$ cat src/rtl/bus_bridge_master_pkg.sv
// bus_bridge_master_pkg: state encoding and request-frame layout shared by the bridge master and slave
package bus_bridge_master_pkg;
    typedef enum logic [2:0] {S_IDLE, S_REQ, S_ADDR, S_WDATA, S_RWAIT, S_RDATA, S_UTX} state_t;
    localparam int DEF_ADDR_WIDTH = 12;
    localparam int DEF_DATA_WIDTH = 8;
    function automatic int frame_w(int aw, int dw);
        return aw + dw + 1;
    endfunction
    function automatic int data_lsb(int aw);
        return aw;
    endfunction
    function automatic int mode_bit(int aw, int dw);
        return aw + dw;
    endfunction
    function automatic int max_w(int a, int b);
        return a > b ? a : b;
    endfunction
    localparam int FRAME_W = frame_w(DEF_ADDR_WIDTH, DEF_DATA_WIDTH);
endpackage

$ cat src/rtl/uart.sv
// uart: start/stop-framed serial transmitter and receiver, LSB first, with independent word widths
module uart #(
    parameter int CLOCKS_PER_PULSE = 5208,
    parameter int TX_DATA_WIDTH = 8,
    parameter int RX_DATA_WIDTH = 8
) (
    input  logic                     clk,
    input  logic                     rst,
    input  logic [TX_DATA_WIDTH-1:0] data_in,
    input  logic                     data_en,
    output logic                     tx,
    output logic                     tx_busy,
    input  logic                     rx,
    output logic                     ready,
    output logic [RX_DATA_WIDTH-1:0] data_out
);
    localparam int CW = $clog2(CLOCKS_PER_PULSE + 1);
    localparam int TBW = $clog2(TX_DATA_WIDTH + 2);
    localparam int RBW = $clog2(RX_DATA_WIDTH + 2);
    localparam logic [CW-1:0] LAST = CW'(CLOCKS_PER_PULSE - 1);

    logic [TX_DATA_WIDTH:0]   tx_sh;
    logic [RX_DATA_WIDTH-1:0] rx_sh;
    logic [CW-1:0]            tx_clk, rx_clk;
    logic [TBW-1:0]           tx_bit;
    logic [RBW-1:0]           rx_bit;
    logic [1:0]               rx_sync;
    logic                     rx_busy;

    always_ff @(posedge clk) begin
        if (rst) begin
            tx <= 1'b1;
            tx_busy <= 1'b0;
            tx_sh <= '0;
            tx_clk <= '0;
            tx_bit <= '0;
        end else if (!tx_busy) begin
            if (data_en) begin
                tx <= 1'b0;
                tx_busy <= 1'b1;
                tx_sh <= {1'b1, data_in};
                tx_clk <= '0;
                tx_bit <= '0;
            end
        end else if (tx_clk != LAST) begin
            tx_clk <= tx_clk + 1'b1;
        end else begin
            tx_clk <= '0;
            tx_bit <= tx_bit + 1'b1;
            tx_busy <= tx_bit != TBW'(TX_DATA_WIDTH + 1);
            tx <= tx_bit == TBW'(TX_DATA_WIDTH + 1) ? 1'b1 : tx_sh[0];
            tx_sh <= tx_sh >> 1;
        end
    end

    // the bit timer starts half a bit in so every sample lands mid-bit
    always_ff @(posedge clk) begin
        if (rst) begin
            rx_sync <= 2'b11;
            rx_busy <= 1'b0;
            rx_clk <= '0;
            rx_bit <= '0;
            rx_sh <= '0;
            ready <= 1'b0;
            data_out <= '0;
        end else begin
            rx_sync <= {rx_sync[0], rx};
            ready <= 1'b0;
            if (!rx_busy) begin
                rx_busy <= !rx_sync[1];
                rx_clk <= CW'(CLOCKS_PER_PULSE / 2);
                rx_bit <= '0;
            end else if (rx_clk != LAST) begin
                rx_clk <= rx_clk + 1'b1;
            end else begin
                rx_clk <= '0;
                rx_bit <= rx_bit + 1'b1;
                if (rx_bit == '0) begin
                    rx_busy <= !rx_sync[1];
                end else if (rx_bit == RBW'(RX_DATA_WIDTH + 1)) begin
                    rx_busy <= 1'b0;
                    ready <= rx_sync[1];
                    data_out <= rx_sh;
                end else begin
                    rx_sh <= {rx_sync[1], rx_sh[RX_DATA_WIDTH-1:1]};
                end
            end
        end
    end
endmodule

$ cat src/rtl/bus_bridge_master.sv
// bus_bridge_master: replays UART-delivered request frames as serial bus transactions
// and returns read data to the remote slave bridge over UART.
module bus_bridge_master
    import bus_bridge_master_pkg::*;
#(
    parameter int DATA_WIDTH = DEF_DATA_WIDTH,
    parameter int ADDR_WIDTH = DEF_ADDR_WIDTH,
    parameter int UART_CLOCKS_PER_PULSE = 5208
) (
    input  logic clk,
    input  logic rst,
    input  logic u_rx,
    output logic u_tx,
    output logic mbreq,
    input  logic mbgrant,
    output logic mwdata,
    output logic mmode,
    output logic mvalid,
    input  logic mrdata,
    input  logic svalid,
    input  logic msplit
);
    localparam int FW = frame_w(ADDR_WIDTH, DATA_WIDTH);
    localparam int SW = max_w(ADDR_WIDTH, DATA_WIDTH);
    localparam int CW = $clog2(SW + 1);
    localparam int DL = data_lsb(ADDR_WIDTH);
    localparam int MB = mode_bit(ADDR_WIDTH, DATA_WIDTH);

    state_t                state;
    logic [FW-1:0]         rx_frame, pend, work;
    logic [SW-1:0]         sh;
    logic [DATA_WIDTH-1:0] rd;
    logic [CW-1:0]         cnt;
    logic                  rx_ready, pend_valid, split, data_en, tx_busy;

    uart #(
        .CLOCKS_PER_PULSE(UART_CLOCKS_PER_PULSE),
        .TX_DATA_WIDTH(DATA_WIDTH),
        .RX_DATA_WIDTH(FW)
    ) u_uart (
        .clk(clk),
        .rst(rst),
        .data_in(rd),
        .data_en(data_en),
        .tx(u_tx),
        .tx_busy(tx_busy),
        .rx(u_rx),
        .ready(rx_ready),
        .data_out(rx_frame)
    );

    always_ff @(posedge clk) begin
        if (rst) begin
            state <= S_IDLE;
            pend <= '0;
            pend_valid <= 1'b0;
            work <= '0;
            sh <= '0;
            rd <= '0;
            cnt <= '0;
            split <= 1'b0;
            data_en <= 1'b0;
            mbreq <= 1'b0;
            mvalid <= 1'b0;
            mwdata <= 1'b0;
            mmode <= 1'b0;
        end else begin
            data_en <= 1'b0;
            if (rx_ready && !pend_valid) begin
                pend <= rx_frame;
                pend_valid <= 1'b1;
            end
            case (state)
                S_IDLE: if (pend_valid) begin
                    work <= pend;
                    pend_valid <= 1'b0;
                    mbreq <= 1'b1;
                    cnt <= '0;
                    state <= S_REQ;
                end
                S_REQ: if (mbgrant) begin
                    mvalid <= 1'b1;
                    mmode <= work[MB];
                    mwdata <= work[0];
                    sh <= SW'(work[ADDR_WIDTH-1:0] >> 1);
                    cnt <= '0;
                    state <= S_ADDR;
                end
                // grant loss is ignored here: a started transfer always runs to completion
                S_ADDR: if (cnt == CW'(ADDR_WIDTH - 1)) begin
                    cnt <= '0;
                    if (work[MB]) begin
                        mwdata <= work[DL];
                        sh <= SW'(work[DL +: DATA_WIDTH] >> 1);
                        state <= S_WDATA;
                    end else begin
                        mvalid <= 1'b0;
                        mwdata <= 1'b0;
                        state <= S_RWAIT;
                    end
                end else begin
                    cnt <= cnt + 1'b1;
                    mwdata <= sh[0];
                    sh <= sh >> 1;
                end
                S_WDATA: if (cnt == CW'(DATA_WIDTH - 1)) begin
                    cnt <= '0;
                    mvalid <= 1'b0;
                    mwdata <= 1'b0;
                    mmode <= 1'b0;
                    mbreq <= 1'b0;
                    state <= S_IDLE;
                end else begin
                    cnt <= cnt + 1'b1;
                    mwdata <= sh[0];
                    sh <= sh >> 1;
                end
                // after a split, mbreq is low for one cycle and svalid is ignored until re-granted
                S_RWAIT: if (msplit) begin
                    mbreq <= 1'b0;
                    split <= 1'b1;
                end else if (split) begin
                    mbreq <= 1'b1;
                    split <= !(mbreq && mbgrant);
                end else if (svalid) begin
                    rd <= {mrdata, rd[DATA_WIDTH-1:1]};
                    cnt <= '0;
                    state <= S_RDATA;
                end
                S_RDATA: if (svalid) begin
                    rd <= {mrdata, rd[DATA_WIDTH-1:1]};
                    cnt <= cnt == CW'(DATA_WIDTH - 2) ? '0 : cnt + 1'b1;
                    mbreq <= cnt != CW'(DATA_WIDTH - 2);
                    state <= cnt == CW'(DATA_WIDTH - 2) ? S_UTX : S_RDATA;
                end
                S_UTX: if (!tx_busy) begin
                    data_en <= 1'b1;
                    state <= S_IDLE;
                end
                default: state <= S_IDLE;
            endcase
        end
    end
endmodule

$ cat config.mk
export PLATFORM = asap7
export DESIGN_NAME = bus_bridge_master
export DESIGN_NICKNAME = d
export VERILOG_FILES = /design/src/rtl/bus_bridge_master_pkg.sv /design/src/rtl/uart.sv /design/src/rtl/bus_bridge_master.sv
export SDC_FILE = /design/constraint.sdc
export NUM_CORES = 1
export LEC_CHECK = 0
export BUFFER_PORTS_ARGS = -buffer_cell BUFx2_ASAP7_75t_R
export CELL_PAD_IN_SITES_DETAIL_PLACEMENT = 0
export CELL_PAD_IN_SITES_GLOBAL_PLACEMENT = 2
export CORE_AREA = 0.8 0.8 21.3 21.5
export CORNER = WC
export CTS_CLUSTER_SIZE = 24
export DETAILED_ROUTE_END_ITERATION = 7
export DIE_AREA = 0 0 22.1 22.3
export GPL_ROUTABILITY_DRIVEN = 0
export PLACE_DENSITY_LB_ADDON = 0.08
export SKIP_CTS_REPAIR_TIMING = 1
export SYNTH_ARGS = -nofsm -noshare
export SYNTH_HDL_FRONTEND = slang
export SYNTH_SLANG_ARGS = --single-unit
$ cat constraint.sdc
# times in ps, capacitances in fF
create_clock -name clk -period 520 [get_ports clk]
set_input_delay 0 -clock clk [delete_from_list [all_inputs] [get_ports clk]]
set_output_delay 0 -clock clk [all_outputs]
set_load 2 [all_outputs]
[Word level (Yosys, flattened, before mapping)]
Cells that the tools add are included.
Word-level totals
  flip-flop bits (word level): 168
  bits of input ports: 7
  output and inout port bits: 5
  word-level logic and storage cells: 170
Operators by class
  $add $sub $neg: 5
  eq/ne operators: 29
  multiplexer cells: 76
  bitwise logic cells: 5
  reductions and logical operators: 29
Operators by type and width (count)
  12-bit 2-to-1 mux: 6
  4-bit 2-to-1 mux: 12
  13-bit 2-to-1 mux: 3
  12-bit case mux with 3 select lines: 1
  1-bit 2-to-1 mux: 30
  3-bit 2-to-1 mux: 10
  9-bit 2-to-1 mux: 3
  13-bit by 1-bit adder with 13-bit output, second input constant: 2
  13-bit inequality test, second input constant: 2
  8-bit 2-to-1 mux: 3
  2-bit inequality test, second input constant: 12
  4-bit case mux with 6 select lines: 1
  3-bit case mux with 7 select lines: 1
  8-bit case mux with 2 select lines: 1
  4-bit AND reduction: 3
  5-bit AND reduction: 2
  3-bit equality test, second input constant: 3
  9-bit AND reduction: 1
  4-bit by 1-bit adder with 4-bit output, second input constant: 2
  4-bit by 3-bit equality test with 1-bit output, second input constant: 2
  4-bit equality test, second input constant: 2
  7-bit AND reduction: 1
  3-bit by 2-bit equality test with 1-bit output, second input constant: 2
  3-bit inequality test, second input constant: 2
  23 further kinds: 37

[Logic depth before layout (Yosys ltp)]
Gate-level depths: netlist (run 1).
  depth after elaboration: 5
  mapped depth: 9
  mapped depth without buffers: 5

[Cells and area by module]
Synthesis (run 1) repeated with hierarchy kept, for this count alone.
Second synthesis, totals
  cell total of the unflattened synthesis: 946
  area total of the unflattened synthesis: 120.183 um2
Modules (own cells, without submodules)
  uart: instances 1, cells an instance 490, area an instance 62.534 um2, seq. area each 26.827 um2
  bus_bridge_master: instances 1, cells an instance 456, area an instance 57.649 um2, seq. area each 21.870 um2

[Least setup slack after synthesis (run 1)]
OpenSTA, ideal clock, no wires.
  path type: register -> register
  start point: register u_uart.rx_clk[0]
  end point: register u_uart.data_out[10]
  setup time: 27.3 ps
  arrival: 464.2 ps
  data required time: 492.7 ps
  slack: 28.5 ps
  cell stages (with the launch flop): 9
  path buffers: 3
  clock period less this slack: 491.5 ps
  path through: DFFHQNx1 OR3x1 OR5x1 OR4x1 BUFx6f BUFx6f NAND2x1 OA211x2 BUFx3
Between the ends
  cells in the longest elaborated chain, start to end: 3
Ends and longest elaborated chain
  start: declaration: line uart.sv:24  | logic [CW-1:0] tx_clk, rx_clk;
  start signal: assignment: line uart.sv:71  | rx_clk <= CW'(CLOCKS_PER_PULSE / 2);
  start signal: assignment: line uart.sv:74  | rx_clk <= rx_clk + 1'b1;
  13-bit inequality test: line uart.sv:73  | end else if (rx_clk != LAST) begin
  1-bit inverter (no line)
  4-bit AND reduction (no line)
  end signal: assignment: line uart.sv:83  | data_out <= rx_sh;
  end: declaration: line uart.sv:15  | output logic [RX_DATA_WIDTH-1:0] data_out
Every way passes these cells.
A chain may end at the register's enable or synchronous reset.

[Worst setup path in the final report (run 1)]
  start point: register u_uart.rx_clk[1]
  end point: register u_uart.data_out[3]
The elaborated chain is that of the path after synthesis.

==> results of run 1 <==
[report_power, final]
| group | switching (uW) | internal (uW) |
|---|---|---|
| sequential | 12.9 | 332 |
| combinational | 74.8 | 62.4 |
| clock | 130 | 190 |
[metal layers]
| layer | wire length, um | GRT usage | vias to the layer above |
|---|---|---|---|
| M2 | 1050 | 0.139 | 4053 |
| M7 | 0 | 0 | - |
| M3 | 1050 | 0.105 | 212 |
| M4 | 92 | 0.0164 | 41 |
| M5 | 48 | 0.0208 | 0 |
| M1 | - | - | 2999 |
| M6 | 0 | 0 | 0 |
[cells in the mapped netlist (9+ instances only)]
library cell,n,area share
DFFHQNx1,167,0.40
OA211x2,109,0.11
BUFx2,108,0.065
INVx1,107,0.039
NAND2x1,104,0.076
AO21x1,50,0.036
BUFx3,42,0.031
OR3x1,40,0.029
AND2x2,35,0.025
AND3x1,22,0.016
OR4x1,21,0.018
AOI21x1,18,0.017
OA21x2,15,0.013
OAI21x1,14,0.014
AND4x1,12,0.010
OR2x2,10,0.0073
OR5x1,10,0.0097
AOI221x1,9,0.015
[area by class of cell]
type,count,area share
Tap cell,152,0.0357
Timing Repair Buffer,61,0.0387
Inverter,107,0.0380
Multi-Input combinational cell,518,0.437
Clock inverter,8,0.0138
Clock buffer,24,0.0450
Sequential cell,167,0.392
[critical path: stages, from the launching register on]
cell and delay [ps]:
DFFHQNx1 100, OR3x1 66, OR5x1 87, OR4x1 66, BUFx6f 51, NAND2x1 31, OA211x2 43
[metrics by stage]
step / total power (uW) / area [um2]
after floorplan: 476 / 120
after global placement: 492 / 115
after detailed placement: 492 / 115
after CTS: 809 / 123
after global routing: 831 / 124
final: 803 / 124
[kinds of logic (layout without fill, tap and decap cells)]
logic type	count (synthesis)	count (layout)
DFF	167	167
AOI/OAI and AO/OA	236	236
buffers and inverters	265	200
xor gates and xnor gates	10	10
and+or+nand+nor	272	272
[registers in the layout, indices dropped and copies added, names as in the netlist, 2 cells and up]
| register | count |
|---|---|
| pend | 21 |
| u_uart.tx_bit | 4 |
| sh | 11 |
| u_uart.rx_bit | 5 |
| cnt | 4 |
| state | 3 |
| u_uart.rx_clk | 13 |
| rd | 8 |
| u_uart.rx_sync | 2 |
| work | 21 |
| u_uart.data_out | 21 |
| u_uart.tx_clk | 13 |
| u_uart.tx_sh | 9 |
| u_uart.rx_sh | 21 |
[worst paths after layout]
kind	to	slack [ps]	depth (start not counted)
max	u_uart.data_out[3]	32	6
min	rd[7]	18	6
max reg2reg	u_uart.data_out[3]	32	6
min reg2reg	u_uart.rx_sync[1]	68	1
==> reports/results.tsv, run 1 <==
metric	value	unit
status	completed	
rsz0062_at_grt	false	
startpoint	u_uart.rx_clk[1]	
yosys.area_share.simple	0.209	
hpwl	1460	um
final_cell_mix	167 x DFFHQNx1, 109 x OA211x2, 106 x INVx1	
multiInputGateArea	54.3	um2
synth.yosys.seq_area_share	0.405	
synthesis.nets	957	
layout_commonest_cell	DFFHQNx1	
h-tree-depth	4	
yosys.cell_types.count	33	
hold_viol	0	
crit_path_max_fanout	42	
ant_nets	0	
ys_ff_latch	167	
synthXorXnorAreaFrac	0.0133	
worst_ep_arrival_time	598	ps
core-area	420	um2
totalWireLength	2240	um
n_fill_cell	1877	
die_width	22.1	um
synth_comb_area_leader	compound AO/OA/AOI/OAI gates	
num_vias	7305	
cts_tree	done	
synth-compound-area-share	0.228	
start_util	0.287	
synth_fa_ha_area_frac	0	
io_buffers	11	
whs	17.6	ps
hp-start	mrdata	
area_delta_synth_final	3.28	%
dieArea	493	um2
grt_util_all_layers	0.0571	
first_iter_violations	190	
grt_pass1_wl	3520	um
dieHeight	22.3	um
vdd_drop_max	2.08	mV
clock_skew	9.24	ps
fin_crit	488	ps
clockBufferDepth	2	
power_density	6470	mW/mm2
yosysWarnings	1	
grt_max_degree	48	
register_area	48.7	um2
r2r_start	u_uart.rx_clk[1]	
clkLatencyLatePin	134	ps
syn_inst	950	
clkSinkCount	167	
cts-buffers-inserted	17	
fmax	2.05	GHz
tns	0	ps
async_flop_share	0	
end_kind	flip-flop	
drive_above_1_share	0.318	
viasPerCell	7.04	
fin_crit_sh	0.938	
rows	76	
drv_cap	0	
diodes	0	
ios	12	
grt_pass1_vias	6669	
placedCellCount	982	
setup_viol	0	
min_path_type	in -> reg	
path_class	reg -> reg	
tightest_slew	217	ps
avgRoutedWirePerCell	2.16	um
leakage	1.61	uW
critical_path.startpoint_type	flip-flop	
yosys_most_used_dff	DFFHQNx1	
setup_ws	32.2	ps
cts-root-buf	BUFx4	
max-slew-margin-rel	0.323	
grt_overflow	0	
synth_area	120	um2
syn_area_per_cell	0.127	um2
cts.clk_slew.worst_paths	28	ps
nets	879	
slew_viol_final	0	
fin_cells	1037	
fin_util	0.296	
firstDrtPassIters	4	
post-place-ws	39.6	ps
required	630	ps
drc	0	
(Power assumes the default switching activity.)
==> inputs of run 2 (changes only) <==
Settings changed: REMOVE_ABC_BUFFERS set to 1.
==> run 2 against run 1 <==
- maximum frequency is 2.9% lower
- clock skew grew 0.29 ps
- sequential cell count unchanged
- sequential power hardly changed
- register-to-register slack got worse by 14 ps
- core utilization fell by 0.46 points
- count of clock-buffer cells in the layout is the same
- wire length down 1.1%
- critical endpoint is now u_uart.data_out[13]
- largest power group unchanged
- highest routed layer unchanged
==> reports/results.tsv, run 2 (synthesis results as in run 1) <==
metric	value	unit
r2r_cells	6	
fmax	1.99	GHz
leakage	1.58	uW
grt_pass1_vias	6745	
max-slew-margin-rel	0.406	
comb_power_share	0.190	
placedCellCount	984	
status	completed	
avgRoutedWirePerCell	2.13	um
post-place-ws	23.3	ps
hpwl	1440	um
totalWireLength	2220	um
ff2ff_setup_slack	18	ps
h-tree-depth	4	
critical_path.startpoint_type	flip-flop	
fin_util	0.291	
slew_viol_final	0	
p_seq_frac	0.463	
reg2reg_to	u_uart.data_out[13]	
grt_overflow	0	
vdd_drop_max	1.77	mV
end_kind	flip-flop	
p_sw	208	uW
rsz0062_at_grt	false	
hp-start	mrdata	
min_path_type	in -> reg	
drive_above_1_share	0.318	
power	745	uW
cts.clk_slew.worst_paths	25	ps
io_buffers	11	
hold_end	rd[7]	
tightest_slew	190	ps
core-area	420	um2
firstDrtPassIters	4	
swShare	0.279	
ios	12	
first_iter_violations	176	
path_class	reg -> reg	
clockBufferDepth	2	
start_util	0.287	
r2r_start	u_uart.rx_clk[1]	
cts-buffers-inserted	17	
clock_skew	9.53	ps
fin_crit_sh	0.966	
drv_cap	0	
p_int	535	uW
setup_viol	0	
power_density	6090	mW/mm2
fin_cells	1038	
worst_ep_arrival_time	612	ps
worstHoldPathCells	6	
fin_crit	502	ps
rows	76	
layout_commonest_cell	DFFHQNx1	
nets	881	
num_vias	7324	
clock_power_share	0.347	
setup_ws	17.8	ps
drc	0	
area_delta_synth_final	1.68	%
dieArea	493	um2
diodes	0	
required	630	ps
hold_viol	0	
final_cell_mix	167 x DFFHQNx1, 109 x OA211x2, 106 x INVx1	
dieHeight	22.3	um
cts-root-buf	BUFx4	
grt_max_degree	61	
place_area	115	um2
cts_tree	done	
clkSinkCount	167	
crit_path_max_fanout	42	
grt_pass1_wl	3490	um
ant_nets	0	
clkLatencyLatePin	133	ps
die_width	22.1	um
design_area	122	um2
n_fill_cell	1885	
viasPerCell	7.06	
grt_util_all_layers	0.0562	
## run 2: worst max path at each step
stage / from / to / slack [ps] / cells past startpoint
after detailed placement: u_uart.rx_clk[1] / u_uart.data_out[13] / 23 / 6
after global placement: u_uart.rx_clk[1] / u_uart.data_out[3] / 36 / 6
final: u_uart.rx_clk[1] / u_uart.data_out[13] / 18 / 6
after global routing: cnt[3] / sh[8] / 3 / 5
after floorplan: state[2] / pend_valid / -85 / 3
after CTS: u_uart.rx_clk[1] / u_uart.data_out[13] / 22 / 6
## run 2: power groups by stage
stage | registers (uW) | logic (uW) | clock network [uW]
after floorplan | 360 | 104 | 0
after global placement | 356 | 138 | 0
after detailed placement | 355 | 138 | 0
after CTS | 345 | 139 | 267
after global routing | 346 | 149 | 276
final | 345 | 141 | 259
## run 2: cell type report
class                           instances  area (um2)  area share
Clock inverter                          7       0.919     0.00751
Clock buffer                           24        4.36      0.0356
Inverter                              107        4.72      0.0386
Sequential cell                       167        48.7       0.398
Timing Repair Buffer                   63        4.93      0.0403
Tap cell                              152        4.43      0.0362
Multi-Input combinational cell        518        54.3       0.444
## run 2: per-layer routing
layer | wire (um) | vias to the layer above | global-route usage | part of all wire
M1 | - | 3002 | - | -
M2 | 1060 | 4105 | 0.134 | 0.48
M3 | 1020 | 184 | 0.104 | 0.46
M4 | 92 | 33 | 0.0206 | 0.042
M5 | 42 | 0 | 0.0176 | 0.019
M6 | 0 | 0 | 0 | 0
M7 | 0 | - | 0 | 0
## run 2: through the flow
stage,hold slack [ps],TNS (ps)
after floorplan,-8.68,-4753
after global placement,41.9,0
after detailed placement,41.7,0
after CTS,-108,0
after global routing,7.93,0
final,18.5,0
## run 2: critical path, stage by stage, from the launching register on
cell and delay (ps):
DFFHQNx1 99, OR3x1 64, OR5x1 100, OR4x1 69, BUFx6f 51, NAND2x1 33, OA211x2 43
==> inputs of run 3 (changes only) <==
Settings changed: HOLD_SLACK_MARGIN set to 15.0, REMOVE_ABC_BUFFERS 1 to not set.
==> run 3 against run 2 <==
- die area stayed put
- largest power group unchanged
- largest cell class unchanged
- count of clock-buffer cells in the layout unchanged
- global-route usage is 0.089 points higher
- clock skew down 0.29 ps
- via count fell by 0.94%
- cell count up 0.39%
- cell area increased by 1.9%
==> reports/results.tsv, run 3 (synthesis results as in run 1) <==
metric	value	unit
critical_path.startpoint_type	flip-flop	
path_class	reg -> reg	
clockBufferDepth	2	
grt_overflow	0	
h-tree-depth	4	
p_int	584	uW
grt_pass1_wl	3520	um
clock_skew	9.24	ps
fin_crit_sh	0.937	
busiest_layer	M2	
end_kind	flip-flop	
swShare	0.271	
r2r_cells	5	
required	638	ps
cts_tree	done	
totalWireLength	2240	um
clock_power_share	0.399	
area_delta_synth_final	3.59	%
diodes	0	
hpwl	1460	um
num_vias	7255	
drv_cap	0	
reg2reg_to	sh[7]	
dieHeight	22.3	um
clkSinkCount	167	
worstHoldPathCells	8	
hold_end	mbreq	
slew_viol_final	0	
dieArea	493	um2
grt_pass1_vias	6669	
setup_viol	0	
comb_power_share	0.172	
grt_use_m4	0.0164	
die_width	22.1	um
ios	12	
drc	0	
vdd_drop_max	2.08	mV
crit_path_max_fanout	13	
fmax	2.05	GHz
core-area	420	um2
firstDrtPassIters	4	
grt_use_m2	0.139	
tightest_slew	218	ps
clkLatencyLatePin	135	ps
hp-start	msplit	
power_density	6450	mW/mm2
final_cell_mix	167 x DFFHQNx1, 109 x OA211x2, 106 x INVx1	
grt_max_degree	48	
layout_commonest_cell	DFFHQNx1	
grt_util_all_layers	0.0571	
min_path_type	in -> reg	
fin_crit	487	ps
ff2ff_setup_slack	33	ps
ant_nets	0	
io_buffers	11	
hold_viol	0	
tns	0	ps
status	completed	
max-slew-margin-rel	0.318	
power	804	uW
p_seq_frac	0.429	
r2r_start	cnt[1]	
first_iter_violations	183	
cts.clk_slew.worst_paths	26	ps
worst_ep_arrival_time	606	ps
start_util	0.287	
avgRoutedWirePerCell	2.14	um
viasPerCell	6.96	
leakage	1.62	uW
rsz0062_at_grt	false	
drive_above_1_share	0.321	
cts-root-buf	BUFx4	
nets	884	
use_m3	0.105	
rows	76	
p_sw	218	uW
cts-buffers-inserted	17	
run 3: cell count changes in the layout (fill, tap and decap cells not counted), sizes merged:
| cell | previous run | this run |
|---|---|---|
| BUF | 87 | 90 |
| CKINVDC | 1 | 4 |
| INV | 113 | 111 |
run 3: layout make-up:
cell class              count  area [um2]
well taps                 152        4.43
clock buffers              24        5.60
flip-flops and latches    167        48.7
multi-input cells         518        54.3
repair buffers             66        5.18
inverters                 107        4.72
fillers                  1878         295
clock inverters             8        1.72
run 3: metal layers:
metal | share of wire | wire (um)
M2 | 0.47 | 1050
M3 | 0.47 | 1050
M4 | 0.039 | 88
M5 | 0.021 | 47
M6 | 0 | 0
M7 | 0 | 0
run 3: metrics by stage:
stage                     hold slack, ps  cells   util  cell area [um2]  setup WS, ps
after floorplan                     16.4    950      -              120          28.5
after global placement              42.5    982  0.275              115          42.7
after detailed placement            42.5    982  0.275              115          39.6
after CTS                           -109   1014  0.292              123          32.8
after global routing                18.6   1042  0.297              125          10.3
final                               23.6   1042  0.297              125          32.7
run 3: power by group through the flow:
stage / Clock [uW] / Sequential (uW) / Combinational (uW)
2_1_floorplan: 0 / 354 / 122
3_3_place_gp: 0 / 356 / 136
3_5_place_dp: 0 / 356 / 136
4_1_cts: 328 / 345 / 137
5_1_grt: 338 / 346 / 147
6_report: 320 / 345 / 139
run 3: worst max-delay path by stage:
stage	from	to	cells after the start
final	cnt[1]	sh[7]	5
after floorplan	u_uart.rx_clk[0]	u_uart.data_out[10]	8
after CTS	cnt[1]	sh[7]	5
after global placement	u_uart.rx_clk[1]	u_uart.rx_bit[4]	6
after global routing	state[1]	sh[8]	5
after detailed placement	u_uart.rx_clk[1]	u_uart.rx_bit[4]	6
run 3: worst max-delay path, stage by stage, from the launching register on:
cell,delay [ps]
DFFHQNx1,98
OR2x2,55
OR4x1,74
AO21x1,80
NAND2x1,104
AOI211x1,57
